[src/rtl/tamagotchi_core.sv]
// ---------------------------------------------------------------------------
// tamagotchi_core
//
// Pet state engine. Holds four saturating stat levels (saciedad, animo,
// salud, energia), a decay timer and a registered mood (estado) for the
// display and sound stages. Stats move only on the slow tick strobe; the
// mood is re-evaluated on every clk from the registered stats.
//
// Optional feature (macro TAMA_AGE_EN): an age counter that bumps edad once
// every AGE_TICKS ticks, saturating at 255. Without the macro edad is 0.
//
// Ports:
//   clk        system clock
//   rst        synchronous reset, active-high
//   tick       one-clk slow strobe (~1 Hz)
//   frio, calor, luz, cerca      conditioned sensor levels
//   jugar, alimentar, curar      conditioned button levels
//   en_test    long-press strobe: toggles accelerated-decay mode
//   en_reset   long-press strobe: same effect as rst
//   saciedad, animo, salud, energia  stat levels, 0..MAX_LVL
//   estado     mood: 0 NEUTRAL 1 FELIZ 2 HAMBRIENTO 3 TRISTE 4 CANSADO
//                    5 ENFERMO 6 DORMIDO 7 MUERTO
//   test_mode  accelerated-decay mode active
//   edad       age (0 when TAMA_AGE_EN is not defined)
// ---------------------------------------------------------------------------
module tamagotchi_core #(
    parameter int MAX_LVL     = 5,
    parameter int DECAY_TICKS = 10,
    parameter int AGE_TICKS   = 60
) (
    input  logic       clk,
    input  logic       rst,
    input  logic       tick,
    input  logic       frio,
    input  logic       calor,
    input  logic       luz,
    input  logic       cerca,
    input  logic       jugar,
    input  logic       alimentar,
    input  logic       curar,
    input  logic       en_test,
    input  logic       en_reset,
    output logic [2:0] saciedad,
    output logic [2:0] animo,
    output logic [2:0] salud,
    output logic [2:0] energia,
    output logic [2:0] estado,
    output logic       test_mode,
    output logic [7:0] edad
);

    localparam logic [2:0] NEUTRAL    = 3'd0;
    localparam logic [2:0] FELIZ      = 3'd1;
    localparam logic [2:0] HAMBRIENTO = 3'd2;
    localparam logic [2:0] TRISTE     = 3'd3;
    localparam logic [2:0] CANSADO    = 3'd4;
    localparam logic [2:0] ENFERMO    = 3'd5;
    localparam logic [2:0] DORMIDO    = 3'd6;
    localparam logic [2:0] MUERTO     = 3'd7;

    localparam logic [2:0] LVL_MAX = 3'(MAX_LVL);
    localparam int         DW      = (DECAY_TICKS > 2) ? $clog2(DECAY_TICKS) : 1;
    localparam logic [DW-1:0] DECAY_LAST = DW'(DECAY_TICKS - 1);

    if (MAX_LVL < 1 || MAX_LVL > 7 || DECAY_TICKS < 2 || AGE_TICKS < 1) begin : g_param_check
        $error("tamagotchi_core: parameter out of range");
    end

    // Add a signed delta to a stat and clamp the result to 0..MAX_LVL.
    function automatic logic [2:0] sat_add(input logic [2:0] v, input int delta);
        int r;
        r = int'(v) + delta;
        if (r < 0)       r = 0;
        if (r > MAX_LVL) r = MAX_LVL;
        return 3'(r);
    endfunction

    logic [DW-1:0] dcnt;
    logic          prev_jugar, prev_alimentar, prev_curar;

    logic          restart;
    logic          dead;
    logic          live_tick;
    logic          decay;
    logic          ev_jugar, ev_alimentar, ev_curar;
    logic          act_jugar, act_alimentar;
    logic [2:0]    saciedad_d, animo_d, salud_d, energia_d;
    logic [2:0]    mood_d;

    assign restart   = rst | en_reset;
    // salud = 0 is exactly the MUERTO condition; using it directly also
    // freezes the tick that would otherwise land before estado catches up.
    assign dead      = (salud == 3'd0);
    assign live_tick = tick & ~dead;

    // Button events are rising edges seen between consecutive ticks.
    assign ev_jugar     = jugar     & ~prev_jugar;
    assign ev_alimentar = alimentar & ~prev_alimentar;
    assign ev_curar     = curar     & ~prev_curar;

    // Healing pre-empts the other buttons; a sleeping pet eats and plays not.
    assign act_alimentar = ev_alimentar & ~ev_curar & (estado != DORMIDO);
    assign act_jugar     = ev_jugar     & ~ev_curar & (estado != DORMIDO);

    assign decay = test_mode | (dcnt == DECAY_LAST);

    // Next stat values for a live tick: decay first, then the button actions
    // on top of the decayed values.
    always_comb begin
        // NOTE: every variable gets a default before any branch so always_comb
        // never holds a value across evaluations (no inferred latch).
        saciedad_d = saciedad;
        animo_d    = animo;
        salud_d    = salud;
        energia_d  = energia;

        if (decay) begin
            saciedad_d = sat_add(saciedad, -1);
            if (!cerca) animo_d = sat_add(animo, -1);
            energia_d  = sat_add(energia, luz ? -1 : 1);
            salud_d    = sat_add(salud, -int'(frio | calor) - int'(saciedad == 3'd0));
        end

        if (act_alimentar) saciedad_d = sat_add(saciedad_d, 2);

        if (act_jugar && energia_d != 3'd0) begin
            animo_d   = sat_add(animo_d, 2);
            energia_d = sat_add(energia_d, -1);
        end

        if (ev_curar) salud_d = LVL_MAX;
    end

    // Mood from the current stats, highest priority first.
    always_comb begin
        mood_d = NEUTRAL;
        if (salud == 3'd0)
            mood_d = MUERTO;
        else if (!luz)
            mood_d = DORMIDO;
        else if (salud <= 3'd1 || frio || calor)
            mood_d = ENFERMO;
        else if (saciedad <= 3'd1)
            mood_d = HAMBRIENTO;
        else if (energia <= 3'd1)
            mood_d = CANSADO;
        else if (animo <= 3'd1)
            mood_d = TRISTE;
        else if (int'(animo) >= MAX_LVL - 1 && saciedad >= 3'd2 &&
                 salud >= 3'd2 && energia >= 3'd2)
            mood_d = FELIZ;
    end

    // NOTE: sequential state uses non-blocking assignments only, so every
    // register samples pre-edge values regardless of statement order.
    always_ff @(posedge clk) begin
        if (restart) begin
            saciedad       <= LVL_MAX;
            animo          <= LVL_MAX;
            salud          <= LVL_MAX;
            energia        <= LVL_MAX;
            estado         <= NEUTRAL;
            test_mode      <= 1'b0;
            dcnt           <= '0;
            prev_jugar     <= 1'b0;
            prev_alimentar <= 1'b0;
            prev_curar     <= 1'b0;
        end else begin
            // A toggle on a tick clk takes effect from the following tick,
            // because this tick's decay already used the old test_mode.
            if (en_test) test_mode <= ~test_mode;
            estado <= mood_d;
            if (live_tick) begin
                saciedad       <= saciedad_d;
                animo          <= animo_d;
                salud          <= salud_d;
                energia        <= energia_d;
                dcnt           <= decay ? '0 : dcnt + DW'(1);
                prev_jugar     <= jugar;
                prev_alimentar <= alimentar;
                prev_curar     <= curar;
            end
        end
    end

`ifdef TAMA_AGE_EN
    localparam int AW = (AGE_TICKS > 1) ? $clog2(AGE_TICKS) : 1;
    localparam logic [AW-1:0] AGE_LAST = AW'(AGE_TICKS - 1);

    logic [AW-1:0] acnt;
    logic [7:0]    edad_q;

    always_ff @(posedge clk) begin
        if (restart) begin
            acnt   <= '0;
            edad_q <= 8'd0;
        end else if (live_tick) begin
            if (acnt == AGE_LAST) begin
                acnt <= '0;
                if (edad_q != 8'hFF) edad_q <= edad_q + 8'd1;
            end else begin
                acnt <= acnt + AW'(1);
            end
        end
    end

    assign edad = edad_q;
`else
    assign edad = 8'd0;
`endif

endmodule

[config.mk]
export PLATFORM = asap7
export DESIGN_NAME = tamagotchi_core
export DESIGN_NICKNAME = d
export VERILOG_FILES = /design/src/rtl/tamagotchi_core.sv
export SDC_FILE = /design/constraint.sdc
export NUM_CORES = 1
export LEC_CHECK = 0
export ABC_AREA = 1
export ABC_CLOCK_PERIOD_IN_PS = 1252
export BUFFER_PORTS_ARGS = -buffer_cell BUFx2_ASAP7_75t_R
export CELL_PAD_IN_SITES_DETAIL_PLACEMENT = 1
export CELL_PAD_IN_SITES_GLOBAL_PLACEMENT = 2
export CORE_MARGIN = 1
export CORE_UTILIZATION = 36
export CORNER = WC
export DETAILED_ROUTE_END_ITERATION = 6
export PLACE_DENSITY_LB_ADDON = 0.1
export SLEW_MARGIN = 20
export SYNTH_ARGS = -nofsm -noshare
export SYNTH_HDL_FRONTEND = slang
export SYNTH_SLANG_ARGS = --single-unit
export TNS_END_PERCENT = 30
[constraint.sdc]
# times in ps, capacitances in fF
create_clock -name clk -period 1252 [get_ports clk]
set_input_delay 125.2 -clock clk [delete_from_list [all_inputs] [get_ports clk]]
set_output_delay 125.2 -clock clk [all_outputs]
set_load 2 [all_outputs]
### Word level (Yosys, flattened, before mapping)

Index checks and enable logic that the tools add are counted.

| operators by class | value |
|---|---|
| $add $sub $neg | 10 |
| order comparisons | 22 |
| equality and inequality tests | 2 |
| muxes and demuxes | 40 |
| bitwise gates (word level) | 17 |
| reductions and logical operators | 11 |

Operators by type and width:

| kind | count |
|---|---|
| 32-bit two-way mux | 14 |
| 32-bit by 4-bit > comparator with 1-bit output (second input constant) | 7 |
| 4-bit by 32-bit adder with 32-bit output | 2 |
| 32-bit by 1-bit < comparator with 1-bit output (second input constant) | 2 |
| 3-bit two-way mux | 21 |
| 1-bit negator with 32-bit output | 1 |
| 32-bit by 2-bit subtractor with 32-bit output | 1 |
| 4-bit by 1-bit adder with 5-bit output (second input constant) | 3 |
| 5-bit by 1-bit < comparator with 1-bit output (second input constant) | 3 |
| 3-bit by 1-bit less-or-equal comparator with 1-bit output (second input constant) | 4 |
| 4-bit two-way mux | 3 |
| 3-bit by 2-bit >= comparator with 1-bit output (second input constant) | 3 |
| 3-bit by 2-bit adder with 4-bit output (second input constant) | 2 |
| 1-bit bitwise AND | 8 |
| 4-bit by 1-bit < comparator with 1-bit output (second input constant) | 2 |
| 3-bit zero test | 2 |
| 1-bit NOT | 6 |
| 4-bit by 1-bit adder with 4-bit output (second input constant) | 1 |
| 4-bit == test (second input constant) | 1 |
| 1-bit logical AND | 4 |
| 3-bit >= comparator (second input constant) | 1 |
| 3-bit != test (second input constant) | 1 |
| 1-bit bitwise OR | 3 |
| 3-bit nonzero test | 1 |
| other kinds (5) | 6 |

| word-level totals | value |
|---|---|
| bits in registers | 23 |
| input port bits | 12 |
| output and inout bits | 24 |
| logic and storage cells | 112 |

### Longest topological paths before layout

Gate-level depths: netlist of the first run.

| logic depth | value |
|---|---|
| word-level depth | 16 |
| mapped depth | 11 |
| depth with buffers taken out | 11 |

### Least setup slack after synthesis of the first run

Ideal clock, no wire load.

| path | value |
|---|---|
| kind | register to register |
| start | reg test_mode |
| end | reg animo[1] |
| library setup time | 30.0 ps |
| arrival time | 390.1 ps |
| data required time | 1222.0 ps |
| path slack | 831.9 ps |
| cell stages (with the launch flop) | 10 |
| buffers on the path | 0 |
| clock period less this slack | 420.1 ps |
| cell sequence | DFFHQNx1 > INVx6 > AOI21x1 > NOR2x1 > INVx2 > OA21x2 > NAND2x1 > NOR2x1 > OAI21x1 > AOI21x1 |

| between the ends | value |
|---|---|
| word-level cells in the longest chain between the ends | 9 |
| elaborated cells on any way between the ends | 12 |
| those cells by class | 1 x add/sub; 2 x order compare; 6 x mux; 1 x bitwise; 2 x reduce/logical |

RTL lines:

| item | line | RTL |
|---|---|---|
| start, declared | 48 | `output logic test_mode,` |
| start signal, assigned | 171 | `if (en_test) test_mode <= ~test_mode;` |
| 1-bit bitwise OR (*) | 105 | `assign decay = test_mode \| (dcnt == DECAY_LAST);` |
| 3-bit two-way mux | 117 | `if (decay) begin` |
| 3-bit by 2-bit adder with 4-bit output | 72 | `r = int'(v) + delta;` |
| 4-bit by 1-bit < comparator with 1-bit output | 73 | `if (r < 0) r = 0;` |
| 4-bit two-way mux | 73 |  |
| 32-bit two-way mux | 126 | `if (act_jugar && energia_d != 3'd0) begin` |
| 32-bit by 4-bit > comparator with 1-bit output | 74 | `if (r > MAX_LVL) r = MAX_LVL;` |
| 3-bit two-way mux | 74 |  |
| 3-bit two-way mux (*) | 126 |  |
| end signal, assigned | 175 | `animo <= animo_d;` |
| end, declared | 44 | `output logic [2:0] animo,` |

Every way passes the cells marked *; elsewhere a longest branch is shown, timed or not. The select of a mux whose other input is x is not followed.
A chain may end at the register's enable or synchronous reset.

### Worst setup path in the final report of the first run

| path | value |
|---|---|
| start | reg dcnt[1] |
| end | reg animo[1] |

| between the ends | value |
|---|---|
| word-level cells in the longest chain between the ends | 10 |
| elaborated cells on any way between the ends | 13 |
| those cells by class | 1 x add/sub; 2 x order compare; 1 x eq/ne; 6 x mux; 1 x bitwise; 2 x reduce/logical |

RTL lines:

| item | line | RTL |
|---|---|---|
| start, declared | 78 | `logic [DW-1:0] dcnt;` |
| start signal, assigned | 178 | `dcnt <= decay ? '0 : dcnt + DW'(1);` |
| 4-bit == test (*) | 105 |  |
| 1-bit bitwise OR (*) | 105 |  |
| 3-bit two-way mux | 117 |  |
| 3-bit by 2-bit adder with 4-bit output | 72 |  |
| 4-bit by 1-bit < comparator with 1-bit output | 73 |  |
| 4-bit two-way mux | 73 |  |
| 32-bit two-way mux | 126 |  |
| 32-bit by 4-bit > comparator with 1-bit output | 74 |  |
| 3-bit two-way mux | 74 |  |
| 3-bit two-way mux (*) | 126 |  |

Marked as above.

==> results of run 1 <==
[worst max path at each step]
| stage | start | end |
|---|---|---|
| final | dcnt[1] | animo[1] |
| after floorplan | test_mode | animo[1] |
| after global placement | luz | animo[0] |
| after global routing | dcnt[1] | animo[1] |
| after CTS | dcnt[1] | animo[1] |
| after detailed placement | rst | dcnt[1] |
[placed cells by master (no fill, tap or decap), types with 2 or more instances in the layout]
| cell | instances |
|---|---|
| AND2x2 | 7 |
| AND3x1 | 7 |
| AND4x1 | 2 |
| AO21x1 | 21 |
| AOI21x1 | 12 |
| BUFx2 | 30 |
| DFFHQNx1 | 23 |
| INVx1 | 30 |
| INVx2 | 5 |
| NAND2x1 | 21 |
| NAND2x2 | 2 |
| NOR2x1 | 15 |
| OA211x2 | 5 |
| OA21x2 | 15 |
| OAI21x1 | 14 |
| OR3x1 | 7 |
| TIELOx1 | 8 |
| XOR2x2 | 2 |
[synth_stat cells, types with 2 or more instances]
master,n
OA211x2,5
XOR2x2,2
AND4x1,2
AO21x1,21
NAND2x1,21
OAI21x1,14
INVx2,5
DFFHQNx1,23
OR3x1,7
NAND2x2,2
NOR2x1,15
AND2x2,7
OA21x2,15
AOI21x1,12
BUFx2,14
AND3x1,7
INVx1,30
[per-stage QoR]
stage                     hold slack [ps]  cells  setup WS, ps  utilization
after CTS                            74.6    292           773        0.424
after floorplan                       105    219           832            -
final                                76.9    292           777        0.424
after detailed placement              113    288           772        0.418
after global placement                113    288           782        0.418
after global routing                 72.1    292           751        0.424
[critical path, cell delays in order (launching register included)]
cell      delay, ps
DFFHQNx1        106
NAND2x2          34
INVx2            15
AOI21x1          83
NOR2x1           67
INVx2            29
OA21x2           46
NAND2x1          18
NOR2x1           20
OAI21x1          18
AOI21x1          20
[area by class of cell]
class                   instances  area, µm²  area share
tie cells                       8      0.350      0.0132
inverters                      36       1.72      0.0648
repair buffers                 27       1.97      0.0741
multi-input cells             136       13.7       0.516
well taps                      58       1.69      0.0637
clock buffers                   4      0.423      0.0159
flip-flops and latches         23       6.71       0.253
[sequential cells by signal, indices dropped and copies added (netlist names)]
register,count
prev_curar,1
energia,3
prev_jugar,1
dcnt,4
animo,3
prev_alimentar,1
salud,3
estado,3
saciedad,3
test_mode,1
[per-layer routing]
layer,global-route usage,vias up,part of all wire
M1,-,712,-
M2,0.134,958,0.40
M3,0.129,63,0.49
M4,0.0174,20,0.063
M5,0.0279,0,0.044
M6,0,0,0
M7,0,-,0
[kinds of logic after synthesis]
family / Yosys count / synth area share
DFF: 23 / 0.286
xor gates and xnor gates: 2 / 0.0137
and+or+nand+nor: 63 / 0.244
adders and majority gates: 2 / 0.0143
buffers and inverters: 52 / 0.128
other: 1 / 0.00187
AOI/OAI and AO/OA: 69 / 0.312
[report_power, final]
group          internal, µW  total (µW)  leakage (µW)  switching, µW
registers              17.5        18.1        0.0661          0.501
clock network          4.57        10.1       0.00707           5.48
logic                  2.89        7.42         0.241           4.28
total                  25.0        35.6         0.314           10.3
==> results.py, run 1 <==
metrics = {
    "floorplan": {
        "placementRows": 29,
        "die_y_um": 10.1,
        "die_width_um": 10.1,
        "ios": 36,
        "floorplan.die_area_um2": 101,
        "core_area_um2": 62.6,
        "initial_core_util": 0.375,
    },
    "synthesis": {
        "synth_top_area_cells": "DFFHQNx1 29%, AO21x1 7.8%, NAND2x1 7.8%",
        "synthFlopType": "DFFHQNx1",
        "synthDistinctLibCells": 27,
        "syn-instance-count": 212,
        "leading_area_contributor_after_synthesis": "DFFHQNx1",
        "synth-seq-area-share": 0.286,
        "syn-mean-instance-area_um2": 0.111,
        "synth.cell_area_um2": 23.4,
        "yosysWarningCount": 1,
        "async_flop_share": 0,
        "yosys_register_bits": 23,
        "synth_top_area_frac": 0.286,
    },
    "power_and_ir_drop": {
        "power-per-cell-area_nw_per_um2": 1340,
        "report.power.total_uw": 35.6,
        "vdd_drop_max_v": 0.000296,
        "leakagePower_uw": 0.314,
    },
    "worst_setup_path": {
        "crit_fanout": 10,
        "criticalPathCategory": "flop to flop",
        "critical_path.reg2reg.endpoint": "animo[1]",
        "startpoint_type": "flop",
        "timing.critical_path.to_type": "flop",
        "worst_r2r_path_depth": 10,
        "r2r_slack_ps": 777,
        "timing.critical_path.required_ps": 1310,
        "arrival_ps": 532,
        "critical_path.reg2reg.startpoint": "dcnt[1]",
    },
    "placed_design": {
        "gp_routability_congestion": 0.523,
        "port-buffer-count": 27,
        "hpwl_detailed_um": 408,
        "dpl-instance-area_um2": 26.1,
    },
    "routing": {
        "totalWireLength_um": 505,
        "route.m4.wl_um": 32,
        "detail_route.wl_per_cell_um": 1.73,
        "detail_route.vias_per_cell": 6.00,
        "vias": 1753,
        "first_iter_violations": 18,
        "m2_length_um": 203,
        "detail_route.drc_violations": 0,
        "dr.pass1.iters": 3,
        "antenna_violating_nets_post_route": 0,
        "wl_m3_um": 247,
    },
    "layout": {
        "area_delta_synth_final_pct": 13.2,
        "final_design_area_no_fill_um2": 26.6,
        "antenna_cell_count": 0,
        "final_layout_size_suffix_gt1_frac": 0.299,
        "finish.net_count": 248,
        "n_fill_cell": 445,
    },
    "sta": {
        "setup_repair_after_global_routing_missed_its_margin": "false",
        "finalSetupViolCount": 0,
        "finalCritPeriodShare": 0.379,
        "max_slew.worst_pin.slew_ps": 184,
        "final-max-slew-violation-count": 0,
        "minimum_clock_period_ps": 475,
        "clock-skew-final_ps": 7.10,
        "timing.max_slew.rel_slack": 0.424,
        "fmax_mhz": 2110,
        "finalHoldViolations": 0,
        "finalSetupTns_ps": 0,
    },
    "clock_network": {
        "tritoncts_clock_tree": "done",
        "clk_path_buf_depth": 2,
        "worstSkewPairLatency_ps": 74,
        "numCtsBuffers": 3,
        "clock-sinks": 23,
        "clkSlewWorstSetupHoldPaths_ps": 65,
        "cts_setup_buffers": 0,
        "cts_htree_levels": 1,
        "cts_repair_resize_count": 0,
        "cts_root_buf": "BUFx2",
        "cts.hold.buffers_added": 0,
    },
    "flow_run": {
        "drv.max_cap_violation_count": 0,
    },
    "global_route": {
        "grt_max_degree": 19,
        "global_route.usage.total": 0.0637,
        "vias_in_the_first_global_route": 1774,
        "grt_pass1_wl_um": 818,
        "grt_overflow": 0,
    },
    "hold_path": {
        "launch_instance_of_the_worst_min_delay_path": "en_test",
        "min_delay_worst_endpoint": "test_mode",
        "worst_hold_path_type": "input pin to flop",
        "hold_path_depth": 3,
    },
    "outcome": {
        "run_status": "completed",
    },
}
No activity file was read; power rests on OpenSTA's default activity.
==> run 2, diff against run 1 <==
--- a/config.mk
+++ b/config.mk
@@ -6,12 +6,12 @@
 export NUM_CORES = 1
 export LEC_CHECK = 0
 export ABC_AREA = 1
-export ABC_CLOCK_PERIOD_IN_PS = 1252
+export ABC_CLOCK_PERIOD_IN_PS = 460
 export BUFFER_PORTS_ARGS = -buffer_cell BUFx2_ASAP7_75t_R
 export CELL_PAD_IN_SITES_DETAIL_PLACEMENT = 1
 export CELL_PAD_IN_SITES_GLOBAL_PLACEMENT = 2
 export CORE_MARGIN = 1
-export CORE_UTILIZATION = 36
+export CORE_UTILIZATION = 34
 export CORNER = WC
 export DETAILED_ROUTE_END_ITERATION = 6
 export PLACE_DENSITY_LB_ADDON = 0.1
==> constraint.sdc (replaced) <==
# times in ps, capacitances in fF
create_clock -name clk -period 460 [get_ports clk]
set_input_delay 46 -clock clk [delete_from_list [all_inputs] [get_ports clk]]
set_output_delay 46 -clock clk [all_outputs]
set_load 2 [all_outputs]
==> run 2 against run 1 <==
Net effect:
- maximum frequency up 10%
- cell area grew 2.1%
- clock skew up 1.3 ps
- critical path type unchanged
- flip-flop and latch count stayed put
- cell count rose by 3.1%
- wire length rose by 4.0%
- global-route usage down 0.14 points
==> results.py, run 2 (same netlist as run 1, synthesis figures left out) <==
metrics = {
    "routing": {
        "totalWireLength_um": 525,
        "antenna_violating_nets_post_route": 0,
        "detail_route.wl_per_cell_um": 1.74,
        "dr.pass1.iters": 3,
        "vias": 1728,
        "detail_route.drc_violations": 0,
        "detail_route.vias_per_cell": 5.74,
        "first_iter_violations": 28,
    },
    "clock_network": {
        "clk_path_buf_depth": 2,
        "tritoncts_clock_tree": "done",
        "clkSlewWorstSetupHoldPaths_ps": 66,
        "numCtsBuffers": 3,
        "cts_htree_levels": 1,
        "cts.hold.buffers_added": 1,
        "worstSkewPairLatency_ps": 74,
        "cts_setup_buffers": 0,
        "cts_root_buf": "BUFx2",
        "clock-sinks": 23,
        "cts_repair_resize_count": 0,
    },
    "worst_setup_path": {
        "timing.critical_path.required_ps": 519,
        "r2r_slack_ps": 29,
        "crit_fanout": 7,
        "critical_path.reg2reg.endpoint": "animo[1]",
        "timing.critical_path.to_type": "flop",
        "arrival_ps": 490,
        "criticalPathCategory": "flop to flop",
        "critical_path.reg2reg.startpoint": "dcnt[1]",
        "startpoint_type": "flop",
        "worst_r2r_path_depth": 10,
    },
    "sta": {
        "minimum_clock_period_ps": 431,
        "final-max-slew-violation-count": 0,
        "timing.max_slew.rel_slack": 0.589,
        "setup_repair_after_global_routing_missed_its_margin": "false",
        "finalCritPeriodShare": 0.937,
        "max_slew.worst_pin.slew_ps": 132,
        "finalSetupViolCount": 0,
        "finalSetupTns_ps": 0,
        "finalHoldViolations": 0,
        "fmax_mhz": 2320,
        "clock-skew-final_ps": 8.45,
    },
    "power_and_ir_drop": {
        "vdd_drop_max_v": 0.000801,
        "comb_power_share": 0.211,
        "leakagePower_uw": 0.322,
        "cell_internal_pwr_uw": 68.5,
        "pwr-share-seq": 0.507,
        "power-per-cell-area_nw_per_um2": 3570,
        "clockPowerShare": 0.282,
        "netSwitchingFraction": 0.290,
        "netSwitchingPower_uw": 28.1,
    },
    "layout": {
        "multi_input_comb_area_um2": 13.7,
        "register_area_um2": 6.71,
        "layout_commonest_cell": "BUFx2",
        "final_design_area_no_fill_um2": 27.1,
        "finalNonFillerCells": 301,
        "area_delta_synth_final_pct": 15.7,
        "mostFrequentLayoutCells": "37 x BUFx2, 30 x INVx1, 23 x DFFHQNx1",
        "largest_register_ff_count": 4,
        "n_fill_cell": 471,
        "finish.net_count": 255,
        "finalCoreUtilization": 0.405,
        "final_layout_size_suffix_gt1_frac": 0.320,
        "antenna_cell_count": 0,
        "top_register": "dcnt",
    },
    "placed_design": {
        "dp_cells": 296,
        "hpwl_detailed_um": 436,
        "gp_routability_congestion": 0.508,
        "dpl-instance-area_um2": 26.6,
        "port-buffer-count": 27,
    },
    "floorplan": {
        "floorplan.die_area_um2": 106,
        "core_area_um2": 66.9,
        "placementRows": 30,
        "die_y_um": 10.3,
        "die_width_um": 10.3,
        "ios": 36,
        "initial_core_util": 0.350,
    },
    "global_route": {
        "global_route.usage.total": 0.0623,
        "grt_pass1_wl_um": 853,
        "grt_max_degree": 16,
        "grt_overflow": 0,
        "vias_in_the_first_global_route": 1814,
    },
    "hold_path": {
        "hold_path_depth": 2,
        "launch_instance_of_the_worst_min_delay_path": "curar",
        "worst_hold_path_type": "input pin to flop",
        "min_delay_worst_endpoint": "prev_curar",
    },
    "flow_run": {
        "drv.max_cap_violation_count": 0,
    },
    "outcome": {
        "run_status": "completed",
    },
}
[run 2: changes by cell type in the layout (fill, tap and decap cells not counted), sizes merged]
cell  change
BUF       +7
[run 2: layout make-up]
class | count | share of cell area
Tie cell | 8 | 0.0129
Multi-Input combinational cell | 136 | 0.505
Sequential cell | 23 | 0.247
Inverter | 36 | 0.0634
Clock buffer | 4 | 0.0156
Timing Repair Buffer | 34 | 0.0914
Tap cell | 60 | 0.0645
[run 2: power by group through the flow]
stage	clock network (µW)	registers, µW	logic [µW]
2_1_floorplan	0	50.9	17.2
3_3_place_gp	0	51.0	20.1
3_5_place_dp	0	51.1	20.4
4_1_cts	28.2	49.2	20.6
5_1_grt	29.6	49.3	21.7
6_report	27.3	49.2	20.4
[run 2: critical path, cell delays in order (launching register included)]
cell      delay [ps]
DFFHQNx1         107
NAND2x2           34
INVx2             14
AOI21x1           58
NOR2x1            55
INVx2             27
OA21x2            45
NAND2x1           18
NOR2x1            20
OAI21x1           18
AOI21x1           19
[run 2: worst max-delay path by stage]
stage | start | to | cells after the start
floorplan | test_mode | animo[1] | 9
global placement | dcnt[1] | animo[1] | 10
detailed placement | dcnt[1] | animo[1] | 10
CTS | dcnt[1] | animo[1] | 10
global route | dcnt[0] | energia[0] | 8
finish | dcnt[1] | animo[1] | 10
[run 2: per-layer routing]
metal / vias to the layer above / GRT usage / routed length, µm
M5: 0 / 0.0238 / 22
M7: - / 0 / 0
M2: 915 / 0.135 / 216
M1: 726 / - / -
M3: 63 / 0.131 / 266
M6: 0 / 0 / 0
M4: 24 / 0.00936 / 20
[run 2: stage by stage]
step                worst slack, ps  total power (µW)  hold slack [ps]
floorplan                      39.9              68.1             59.0
global placement               46.5              71.1             90.7
detailed placement             35.9              71.5             94.7
CTS                            28.7              98.0             8.28
global route                   13.0               101             3.24
finish                         28.9              96.9             10.9
==> run 3, diff against run 2 <==
--- a/config.mk
+++ b/config.mk
@@ -11,10 +11,11 @@
 export CELL_PAD_IN_SITES_DETAIL_PLACEMENT = 1
 export CELL_PAD_IN_SITES_GLOBAL_PLACEMENT = 2
 export CORE_MARGIN = 1
-export CORE_UTILIZATION = 34
+export CORE_UTILIZATION = 35
 export CORNER = WC
+export CTS_BUF_LIST = BUFx4_ASAP7_75t_R BUFx8_ASAP7_75t_R
 export DETAILED_ROUTE_END_ITERATION = 6
-export PLACE_DENSITY_LB_ADDON = 0.1
+export PLACE_DENSITY = 0.81
 export SLEW_MARGIN = 20
 export SYNTH_ARGS = -nofsm -noshare
 export SYNTH_HDL_FRONTEND = slang
==> run 3 against run 2 <==
Net effect:
- register-to-register slack is essentially flat
- sequential share of layout area up 0.15 points
- worst setup slack better by 0.52 ps
- clock skew is 4.0 ps lower
- wire length decreased by 14%
- critical path type unchanged
- highest routed layer unchanged
==> results.py, run 3 (same netlist as run 1, synthesis figures left out) <==
metrics = {
    "sta": {
        "finalCritPeriodShare": 0.936,
        "finalSetupViolCount": 0,
        "minimum_clock_period_ps": 431,
        "hold-worst-slack_ps": 2.88,
        "max_slew.worst_pin.slew_ps": 121,
        "timing.max_slew.rel_slack": 0.621,
        "final-max-slew-violation-count": 0,
        "final_critical_path_setup_slack_ps": 29.4,
        "finalSetupTns_ps": 0,
        "finalHoldViolations": 0,
        "setup_repair_after_global_routing_missed_its_margin": "false",
        "clock-skew-final_ps": 4.48,
        "fmax_mhz": 2320,
    },
    "worst_setup_path": {
        "arrival_ps": 486,
        "timing.critical_path.required_ps": 515,
        "startpoint_type": "flop",
        "critical_path.reg2reg.startpoint": "test_mode",
        "slowest_delay_ps": 118,
        "worst_r2r_path_depth": 9,
        "criticalPathCategory": "flop to flop",
        "timing.critical_path.to_type": "flop",
        "r2r_slack_ps": 29,
        "critical_path.reg2reg.endpoint": "animo[1]",
        "crit_fanout": 7,
        "cp_cell_sequence": "INVx6, AOI21x1, NOR2x1, INVx2, OA21x2, NAND2x1, NOR2x1, OAI21x1, AOI21x1",
        "crit_slowest_cell": "DFFHQNx1",
    },
    "placed_design": {
        "dp_worst_setup_slack_ps": 29.6,
        "hpwl_detailed_um": 376,
        "gp_routability_congestion": 0.541,
        "port-buffer-count": 27,
    },
    "layout": {
        "layout_commonest_cell": "BUFx2",
        "mostFrequentLayoutCells": "32 x BUFx2, 30 x INVx1, 23 x DFFHQNx1",
        "top_register": "dcnt",
        "antenna_cell_count": 0,
        "finish.net_count": 253,
        "largest_register_ff_count": 4,
        "final_layout_size_suffix_gt1_frac": 0.314,
        "n_fill_cell": 467,
        "area_delta_synth_final_pct": 15.0,
    },
    "power_and_ir_drop": {
        "comb_power_share": 0.208,
        "pwr-share-seq": 0.514,
        "vdd_drop_max_v": 0.000957,
        "clockPowerShare": 0.278,
        "leakagePower_uw": 0.319,
        "netSwitchingPower_uw": 27.2,
        "netSwitchingFraction": 0.284,
        "power-per-cell-area_nw_per_um2": 3550,
        "cell_internal_pwr_uw": 68.2,
    },
    "floorplan": {
        "die_width_um": 10.2,
        "initial_core_util": 0.355,
        "core_area_um2": 66.0,
        "floorplan.die_area_um2": 104,
        "placementRows": 30,
        "die_y_um": 10.2,
        "ios": 36,
    },
    "outcome": {
        "run_status": "completed",
    },
    "clock_network": {
        "worstSkewPairLatency_ps": 77,
        "clkSlewWorstSetupHoldPaths_ps": 37,
        "numCtsBuffers": 3,
        "cts.hold.buffers_added": 0,
        "clock-sinks": 23,
        "cts_repair_resize_count": 0,
        "cts_htree_levels": 1,
        "clk_path_buf_depth": 2,
        "cts_setup_buffers": 0,
        "tritoncts_clock_tree": "done",
        "cts_root_buf": "BUFx4",
    },
    "flow_run": {
        "drv.max_cap_violation_count": 0,
    },
    "routing": {
        "detail_route.wl_per_cell_um": 1.52,
        "first_iter_violations": 32,
        "dr.pass1.iters": 3,
        "totalWireLength_um": 453,
        "antenna_violating_nets_post_route": 0,
        "vias": 1741,
        "detail_route.drc_violations": 0,
        "detail_route.vias_per_cell": 5.82,
    },
    "hold_path": {
        "min_delay_worst_endpoint": "test_mode",
        "hold_path_depth": 3,
        "launch_instance_of_the_worst_min_delay_path": "en_test",
        "worst_hold_path_type": "input pin to flop",
    },
    "global_route": {
        "vias_in_the_first_global_route": 1753,
        "grt_max_degree": 15,
        "grt_overflow": 0,
        "grt_pass1_wl_um": 754,
        "global_route.usage.total": 0.0568,
    },
}
[run 3: changes by cell type in the layout (fill, tap and decap cells not counted)]
cell	delta
BUFx10	-1
BUFx2	-5
BUFx4	+4
[run 3: how the worst max path moves through the flow]
stage	startpoint	to	slack (ps)	depth (start not counted)
finish	test_mode	animo[1]	29	9
global route	dcnt[2]	animo[1]	4	10
floorplan	test_mode	animo[1]	40	9
CTS	test_mode	animo[1]	25	9
detailed placement	test_mode	animo[1]	30	9
global placement	test_mode	animo[1]	31	9
[run 3: critical path, delay by kind of cell (launching register included)]
kind	cells	cell delay, ps
simple gates	3	93
compound gates	4	147
buf+inv	2	50
flops	1	118
[run 3: area by class of cell]
| class | instances | area, µm² | area share |
|---|---|---|---|
| Multi-Input combinational cell | 136 | 13.7 | 0.508 |
| Inverter | 36 | 1.72 | 0.0638 |
| Clock buffer | 4 | 0.408 | 0.0151 |
| Timing Repair Buffer | 32 | 2.33 | 0.0865 |
| Tie cell | 8 | 0.350 | 0.0130 |
| Tap cell | 60 | 1.75 | 0.0649 |
| Sequential cell | 23 | 6.71 | 0.249 |
[run 3: stage by stage]
stage	power, µW	util	instances	cell area (µm²)
2_1_floorplan	68.1	-	219	23.8
3_3_place_gp	71.2	0.402	295	26.6
4_1_cts	96.1	0.408	299	27.0
3_5_place_dp	71.2	0.402	295	26.6
6_report	95.8	0.408	299	27.0
5_1_grt	98.9	0.408	299	27.0
[run 3: routing by layer]
metal	global-route usage	share of wire	routed length, µm
M3	0.112	0.46	208
M4	0.0153	0.060	27
M2	0.131	0.44	199
M5	0.0181	0.040	18
M6	0	0	0
M7	0	0	0
[run 3: power by group through the flow]
stage	logic [µW]	clock network, µW	registers [µW]
after global routing	21.3	28.4	49.2
after floorplan	17.2	0	50.9
after detailed placement	20.1	0	51.1
after global placement	20.1	0	51.1
final	20.0	26.6	49.2
after CTS	20.2	26.8	49.2
